File: src/rtl/tx_credit_counter_p_if.sv
// Flow-control interface between the TX scheduler and the credit counter.
// The master drives the FCT/char events; the slave (counter) reports credit and error status.
interface tx_credit_counter_p_if #(
  parameter int CNT_WIDTH = 6
);
  logic                 gotfct_tx;
  logic                 char_sent;
  logic [CNT_WIDTH-1:0] credit_count;
  logic                 credit_avail;
  logic                 fct_accepted;
  logic                 credit_error;
  logic                 underflow_error;

  modport master (
    output gotfct_tx, char_sent,
    input  credit_count, credit_avail, fct_accepted, credit_error, underflow_error
  );

  modport slave (
    input  gotfct_tx, char_sent,
    output credit_count, credit_avail, fct_accepted, credit_error, underflow_error
  );
endinterface

File: src/rtl/tx_credit_counter_p.sv
// SpaceWire TX flow-control credit counter: FCT edges add credit, N-Char edges consume it,
// with sticky overflow (credit error) and underflow detection.
//
// state  | meaning
// S_IDLE | no credit outstanding, no error
// S_RUN  | credit > 0, TX may send
// S_ERR  | credit error latched, counter frozen until reset
module tx_credit_counter_p #(
  parameter int CNT_WIDTH      = 6,
  parameter int CREDIT_PER_FCT = 8,
  parameter int MAX_CREDIT     = 56
) (
  input logic                pclk_tx,
  input logic                enable_tx,
  tx_credit_counter_p_if.slave cc
);

  typedef enum logic [1:0] {S_IDLE, S_RUN, S_ERR} state_t;

  localparam int AW = CNT_WIDTH + 1;
  localparam logic [AW-1:0] INC_C = AW'(CREDIT_PER_FCT);
  localparam logic [AW-1:0] MAX_C = AW'(MAX_CREDIT);

  state_t               state_q, state_d;
  logic [CNT_WIDTH-1:0] cnt_q, cnt_d;
  logic                 avail_q, avail_d;
  logic                 acc_q, acc_d;
  logic                 cerr_q, cerr_d;
  logic                 uerr_q, uerr_d;
  logic                 fct_d, sent_d;

  logic                 fct_edge, sent_edge;
  logic [AW-1:0]        inc, dec, net;
  logic                 ovf;

  assign fct_edge  = cc.gotfct_tx & ~fct_d;
  assign sent_edge = cc.char_sent & ~sent_d;

  // Extra bit lets the overflow compare see net values past the counter range.
  assign inc = fct_edge ? INC_C : '0;
  assign dec = (sent_edge && (cnt_q != '0)) ? AW'(1) : '0;
  assign net = {1'b0, cnt_q} + inc - dec;
  assign ovf = (net > MAX_C);

  always_ff @(posedge pclk_tx or negedge enable_tx) begin
    if (!enable_tx) begin
      state_q <= S_IDLE;
      cnt_q   <= '0;
      avail_q <= 1'b0;
      acc_q   <= 1'b0;
      cerr_q  <= 1'b0;
      uerr_q  <= 1'b0;
      fct_d   <= 1'b0;
      sent_d  <= 1'b0;
    end else begin
      state_q <= state_d;
      cnt_q   <= cnt_d;
      avail_q <= avail_d;
      acc_q   <= acc_d;
      cerr_q  <= cerr_d;
      uerr_q  <= uerr_d;
      fct_d   <= cc.gotfct_tx;
      sent_d  <= cc.char_sent;
    end
  end

  always_comb begin
    state_d = state_q;
    cnt_d   = cnt_q;
    acc_d   = 1'b0;
    cerr_d  = cerr_q;
    uerr_d  = uerr_q;
    case (state_q)
      S_IDLE: begin
        if (sent_edge) uerr_d = 1'b1;
        if (fct_edge) begin
          if (ovf) begin
            cerr_d  = 1'b1;
            state_d = S_ERR;
          end else begin
            cnt_d   = net[CNT_WIDTH-1:0];
            acc_d   = 1'b1;
            state_d = S_RUN;
          end
        end
      end
      S_RUN: begin
        // On overflow neither increment nor decrement lands; the count holds.
        if (ovf) begin
          cerr_d  = 1'b1;
          state_d = S_ERR;
        end else begin
          cnt_d = net[CNT_WIDTH-1:0];
          acc_d = fct_edge;
          if (net == '0) state_d = S_IDLE;
        end
      end
      S_ERR: begin
        state_d = S_ERR;
      end
      default: begin
        state_d = S_IDLE;
      end
    endcase
    avail_d = (state_d == S_RUN);
  end

  assign cc.credit_count    = cnt_q;
  assign cc.credit_avail    = avail_q;
  assign cc.fct_accepted    = acc_q;
  assign cc.credit_error    = cerr_q;
  assign cc.underflow_error = uerr_q;

endmodule

File: src/flat_wrapper.sv
// flat-port wrapper written by rule: the top's interface ports become plain ports
module tx_credit_counter_p_flat 
#(
  parameter int CNT_WIDTH      = 6,
  parameter int CREDIT_PER_FCT = 8,
  parameter int MAX_CREDIT     = 56
)
  (pclk_tx, enable_tx, cc_gotfct_tx, cc_char_sent, cc_credit_count, cc_credit_avail, cc_fct_accepted, cc_credit_error, cc_underflow_error);
  tx_credit_counter_p_if #(.CNT_WIDTH(CNT_WIDTH)) cc_i ();
  input logic pclk_tx;
  input logic enable_tx;
  input wire logic [$bits(cc_i.gotfct_tx)-1:0] cc_gotfct_tx;
  input wire logic [$bits(cc_i.char_sent)-1:0] cc_char_sent;
  output wire logic [$bits(cc_i.credit_count)-1:0] cc_credit_count;
  output wire logic [$bits(cc_i.credit_avail)-1:0] cc_credit_avail;
  output wire logic [$bits(cc_i.fct_accepted)-1:0] cc_fct_accepted;
  output wire logic [$bits(cc_i.credit_error)-1:0] cc_credit_error;
  output wire logic [$bits(cc_i.underflow_error)-1:0] cc_underflow_error;
  assign cc_i.gotfct_tx = cc_gotfct_tx;
  assign cc_i.char_sent = cc_char_sent;
  assign cc_credit_count = cc_i.credit_count;
  assign cc_credit_avail = cc_i.credit_avail;
  assign cc_fct_accepted = cc_i.fct_accepted;
  assign cc_credit_error = cc_i.credit_error;
  assign cc_underflow_error = cc_i.underflow_error;
  tx_credit_counter_p #(.CNT_WIDTH(CNT_WIDTH), .CREDIT_PER_FCT(CREDIT_PER_FCT), .MAX_CREDIT(MAX_CREDIT)) u_core (.pclk_tx(pclk_tx), .enable_tx(enable_tx), .cc(cc_i));
endmodule
File: config.mk
export PLATFORM = ihp-sg13g2
export DESIGN_NAME = tx_credit_counter_p_flat
export DESIGN_NICKNAME = d
export VERILOG_FILES = /design/src/rtl/tx_credit_counter_p_if.sv /design/src/rtl/tx_credit_counter_p.sv /design/src/flat_wrapper.sv
export SDC_FILE = /design/constraint.sdc
export NUM_CORES = 1
export LEC_CHECK = 0
export BUFFER_PORTS_ARGS = -buffer_cell sg13g2_buf_2
export CAP_MARGIN = 40
export CELL_PAD_IN_SITES_DETAIL_PLACEMENT = 0
export CELL_PAD_IN_SITES_GLOBAL_PLACEMENT = 1
export CORE_MARGIN = 20
export CORE_UTILIZATION = 30
export CTS_CLUSTER_DIAMETER = 80
export CTS_CLUSTER_SIZE = 5
export DETAILED_ROUTE_END_ITERATION = 8
export PLACE_DENSITY_LB_ADDON = 0.3
export SLEW_MARGIN = 20
export SYNTH_ARGS = -nofsm -noshare
export SYNTH_HDL_FRONTEND = slang
export SYNTH_SLANG_ARGS = --single-unit
File: constraint.sdc
create_clock -name pclk_tx -period 1.17 [get_ports pclk_tx]
set_input_delay 0.0585 -clock pclk_tx [delete_from_list [all_inputs] [get_ports pclk_tx]]
set_output_delay 0.0585 -clock pclk_tx [all_outputs]
set_load 0.05 [all_outputs]
Word-level counts from Yosys, hierarchy flattened
Index checks and enable logic that the tools add are counted.

$lt $le $gt $ge: 1. $add $sub $neg: 2. Reduce and logical (&&, ||, !) cells: 7. Equal/unequal tests: 4. Multiplexer cells: 17. Bitwise operators: 4.

Operators with widths (count): 6-bit 2-to-1 mux (2); 6-bit case mux with 2 select lines (1); 2-bit 2-to-1 mux (4); 6-bit by 7-bit adder with 7-bit output (1); 7-bit by 6-bit > comparator with 1-bit output, second input constant (1); 7-bit zero test (1); 7-bit subtractor (1); 1-bit 2-to-1 mux (6); 2-bit case mux with 3 select lines (1); 6-bit nonzero test (1); 2-bit by 1-bit == test with 1-bit output, second input constant (2); 4-bit 2-to-1 mux (1); 1-bit case mux with 2 select lines (2); 2-bit AND reduction (2); 1-bit bitwise AND (2); 2-bit == test, second input constant (1); 2-bit zero test (1); 2-bit by 1-bit != test with 1-bit output, second input constant (1); 1-bit NOT (2); 2-bit nonzero test (1); 1-bit logical AND (1).

Logic and storage cells: 43. Input port bits: 4. Output and inout bits: 10. Register bits after elaboration: 14.

Logic depth before layout (Yosys ltp)
Word-level depth: 10. Mapped depth: 6. Mapped depth without buffers: 6.

Worst setup path before layout
Ideal clock, no wire load.

Kind: register to register. Start: register u_core.cnt_q[1] (netlist: u_core.cc.credit_count[1]). End: register u_core.cnt_q[1] (netlist: u_core.cc.credit_count[1]). Required time: 1046 ps. Buffers on the path: 0. Setup time: 124 ps. Clock period less this slack: 1383 ps. Setup slack: -213 ps. Stages on the path, launching flop included: 7. Arrival time: 1259 ps. Cell sequence: dfrbpq_1 -> or2_1 -> a21o_1 -> o21ai_1 -> nand3_1 -> nor3_1 -> mux2_1.

Longest elaborated chain between the ends: 8. Elaborated cells on any way between the ends: 9. Those cells by class: add/sub (2); order compare (1); mux (4); reduce/logical (2).

Ends and longest elaborated chain: from (decl) (line tx_credit_counter_p.sv:25) `logic [CNT_WIDTH-1:0] cnt_q, cnt_d;`; from (signal assigned) (line tx_credit_counter_p.sv:57) `cnt_q <= cnt_d;`; branches (longest 5 deep; another with 6-bit by 7-bit adder with 7-bit output); 6-bit 2-to-1 mux (*) (line tx_credit_counter_p.sv:77, tx_credit_counter_p.sv:89); 6-bit 2-to-1 mux (line tx_credit_counter_p.sv:76) `if (fct_edge) begin`; 6-bit case mux with 2 select lines (*) (line tx_credit_counter_p.sv:73) `case (state_q)`.

Every way passes the cells marked *. The select of a mux whose other input is x is not followed. A chain may end at the register's enable or synchronous reset.

Worst setup path in the final report
Start: register u_core.cnt_q[1] (netlist: u_core.cc.credit_count[1]). End: register u_core.cnt_q[2] (netlist: u_core.cc.credit_count[2]).

Longest elaborated chain between the ends: 8. Elaborated cells on any way between the ends: 9. Those cells by class: add/sub (2); order compare (1); mux (4); reduce/logical (2).

Ends and longest elaborated chain: branches (longest 3 deep; another with 6-bit by 7-bit adder with 7-bit output); 7-bit subtractor (*) (line tx_credit_counter_p.sv:42) `assign net = {1'b0, cnt_q} + inc - dec;`; 7-bit by 6-bit > comparator with 1-bit output (line tx_credit_counter_p.sv:43) `assign ovf = (net > MAX_C);`; 6-bit 2-to-1 mux (*) (line tx_credit_counter_p.sv:77, tx_credit_counter_p.sv:89); 6-bit 2-to-1 mux (line tx_credit_counter_p.sv:76); 6-bit case mux with 2 select lines (*) (line tx_credit_counter_p.sv:73).

Marks and branches as above.

==> results.md <==
* Status: finished, final reports clean
* Synth unique cells at 22
* Achievable Freq at 0.899 GHz
* Period utilization at 95.1%
* Post-synth top area share at 54.4%
* Port Buffer Count at 13
* Sequential fraction of the synthesis area at 54.4%
* Worst Path Required at 1240 ps
* Nets at 109
* Area leader, netlist: dfrbpq_1
* PwrDens at 1090 nW/um^2
* IO Pins at 14
* Max Clock Skew at 7.38 ps
* Yosys warns at 1
* Global-route wire length before repair at 3670 um
* Int Power at 1.07 mW
* Crit Reg-Reg Endpoint: u_core.cc.credit_count[2]
* Worst Hold Class: in -> async
* Number of global-route vias before repair at 578
* Number of max-cap violations at 0
* Residual DRC at 0
* Slew margin rel. at 90.4%
* WL final at 2230 um
* Combinational fraction of design power at 42.5%
* Global route total overflow at 0
* Avg Cell Area, Syn at 17.5 um^2
* Critical Path End: u_core.cc.credit_count[2]
* Worst path cell trace: or2_1 > a21o_1 > o21ai_1 > nand3_1 > buf_4 > nor4_2 > mux2_1
* Tot GR Track Use at 3.16%
* Mapped Cells at 67
* Synthesized Nets at 71
* VDD IR-drop max at 3.53 mV
* Fin. Hold Viols at 0
* Initial Util at 33.3%
* Vias at 561
* Mapped cell area at 1170 um^2
* DIE AREA at 10500 um^2
* Synthesis-to-layout area growth at 30.2%
* Arr. time, crit path at 1180 ps
* Sequential power share at 49.0%
* Largest net degree at the start of global routing at 9
* Rows at 15
* Clock Latency Late Sink at 170 ps
* CTS root buf: buf_2
* Critical Path Fanout Max at 5
* DRT iter0 DRCs at 39
* CP Launch Point: u_core.cc.credit_count[1]
* H-tree depth at 1
* Most common cell in the netlist: dfrbpq_1
* Chip width at 102 um
* Pre-Repair DR Iteration Count at 4
* Final Max Tran Viols at 0
* Top delay family on crit path: simple AND/OR/NAND/NOR gates
* Final setup TNS at 0 ps
* Worst R2R Setup Slack at 60 ps
* Most frequent cells after synthesis: dfrbpq_1, nor2_1, o21ai_1
* Hold slack at 106 ps
* Ys flop type: dfrbpq_1
* Ant diodes at 0
* Vias/cell at 5.39
* WP buf/inv at 1
* CTS Sinks at 13
* Worst R2R Path Depth at 7
* P_leak at 127 nW
* Die height at 102 um
* CTS tree: done
* Core area at 3510 um^2
* Switching Fraction at 35.4%
* Bufs on Longest Clock Path at 2
* RSZ-0062 raised after global routing: yes
* DP HPWL at 1780 um
* Final setup vio count at 0
* Antenna violations before repair at 0
* Worst setup EP type: flip-flop
* Critical path's slowest cell: dfrbpq_2
* Worst r2r src: u_core.cc.credit_count[1]
* Fillcell total at 236
* Clock-pin slew on the worst setup and hold paths at 80 ps
* Clock buffer count from CTS at 3
* Routed Antenna Nets at 0
* Synth top area cells: dfrbpq_1, nor2_1, o21ai_1
* Share of post-route cells with drive strength above 1 at 26.9%
* Worst-Margin Slew at 241 ps
* Min Tclk post-route at 1110 ps
* RePlAce Congestion at 0.467
* Taps Inserted at 0
* Critical Path Stages at 7
* DR WL/cell at 21.5 um
* Crit path largest cell delay at 200 ps
* Critical Path Source Type: flip-flop
* Net switching power figure at 0.587 mW
* Seq cells post-synth at 13
* Clock power share at 8.5%
* Pins over their fanout limit at 0
* Worst Setup Path Type: reg -> reg
[flip-flops by register name, indices dropped and copies added (netlist names)]
signal	count
u_core.state_q	2
u_core.cc.fct_accepted	1
u_core.fct_d	1
u_core.cc.credit_error	1
u_core.cc.underflow_error	1
u_core.sent_d	1
u_core.cc.credit_count	6
[worst reg2reg max path, delay by kind of cell (launching register included)]
family | cells | stage delay [ps]
AO/OA/AOI/OAI | 2 | 220
AND/OR/NAND/NOR | 3 | 290
flip-flops | 1 | 200
buffers and inverters | 1 | 110
multiplexers | 1 | 180
[routing by layer]
| layer | global-route usage (%) | up-vias | routed length (um) |
|---|---|---|---|
| Metal1 | - | 316 | - |
| Metal4 | 0 | 0 | 60 |
| Metal3 | 4.17 | 11 | 881 |
| Metal5 | 0 | - | 0 |
| Metal2 | 9.14 | 234 | 1290 |
[area by class of cell]
class | instances | area, um^2 | area share (%)
Clock inverter | 1 | 5.44 | 0.357
Multi-Input combinational cell | 51 | 543 | 35.6
Clock buffer | 3 | 27.2 | 1.79
Timing Repair Buffer | 33 | 292 | 19.2
Inverter | 3 | 16.3 | 1.07
Sequential cell | 13 | 640 | 42.0
[worst min-delay path by stage]
stage	slack, ps	cells after the start	startpoint	endpoint
2_1_floorplan	90	0	cc_gotfct_tx	u_core.fct_d
3_3_place_gp	160	1	cc_char_sent	u_core.sent_d
3_5_place_dp	160	1	cc_char_sent	u_core.sent_d
4_1_cts	100	1	enable_tx	u_core.cc.credit_error
5_1_grt	100	1	enable_tx	u_core.cc.credit_error
6_report	110	1	enable_tx	u_core.cc.credit_error
[kinds of logic after synthesis]
group	synth area share, %
flip-flops	54.4
multiplexers	3.10
AO/OA/AOI/OAI	8.99
XOR/XNOR	3.72
AND/OR/NAND/NOR	28.4
buffers and inverters	1.40
[power groups by stage]
stage	Sequential, mW	Clock [mW]	Combinational, mW
3_5_place_dp	0.822	0	0.665
2_1_floorplan	1.03	0	0.219
4_1_cts	0.809	0.148	0.689
3_3_place_gp	0.823	0	0.661
6_report	0.812	0.141	0.705
5_1_grt	0.819	0.162	0.772
[timing repair]
action	CTS	global route
hold buffers	2	0
resized for setup	0	5
pin swaps	1	1
endpoints found under the hold margin	2	0
setup buffers	1	1
setup endpoints to repair	4	4
[placed cells by master, fill, tap and decap left out, drive strengths merged, types with 3 or more instances in the layout]
cell / Yosys / layout
and2: 3 / 3
buf: 0 / 34
dfrbpq: 13 / 13
inv: 3 / 4
nand2b: 4 / 4
nand3: 5 / 5
nor2: 9 / 9
nor2b: 3 / 3
nor3: 3 / 3
nor4: 3 / 3
o21ai: 7 / 7
[through the flow]
| step | setup WS (ps) | power (mW) | cells | util [%] | instance area, um^2 |
|---|---|---|---|---|---|
| 2_1_floorplan | -121 | 1.25 | 67 | - | 1170 |
| 3_3_place_gp | 38.5 | 1.48 | 96 | 40.2 | 1410 |
| 3_5_place_dp | -10.4 | 1.49 | 96 | 40.2 | 1410 |
| 4_1_cts | 37.0 | 1.65 | 103 | 42.4 | 1490 |
| 5_1_grt | -32.5 | 1.75 | 104 | 43.4 | 1520 |
| 6_report | 57.8 | 1.66 | 104 | 43.4 | 1520 |
Note: power is estimated with default switching activity, not from simulation.
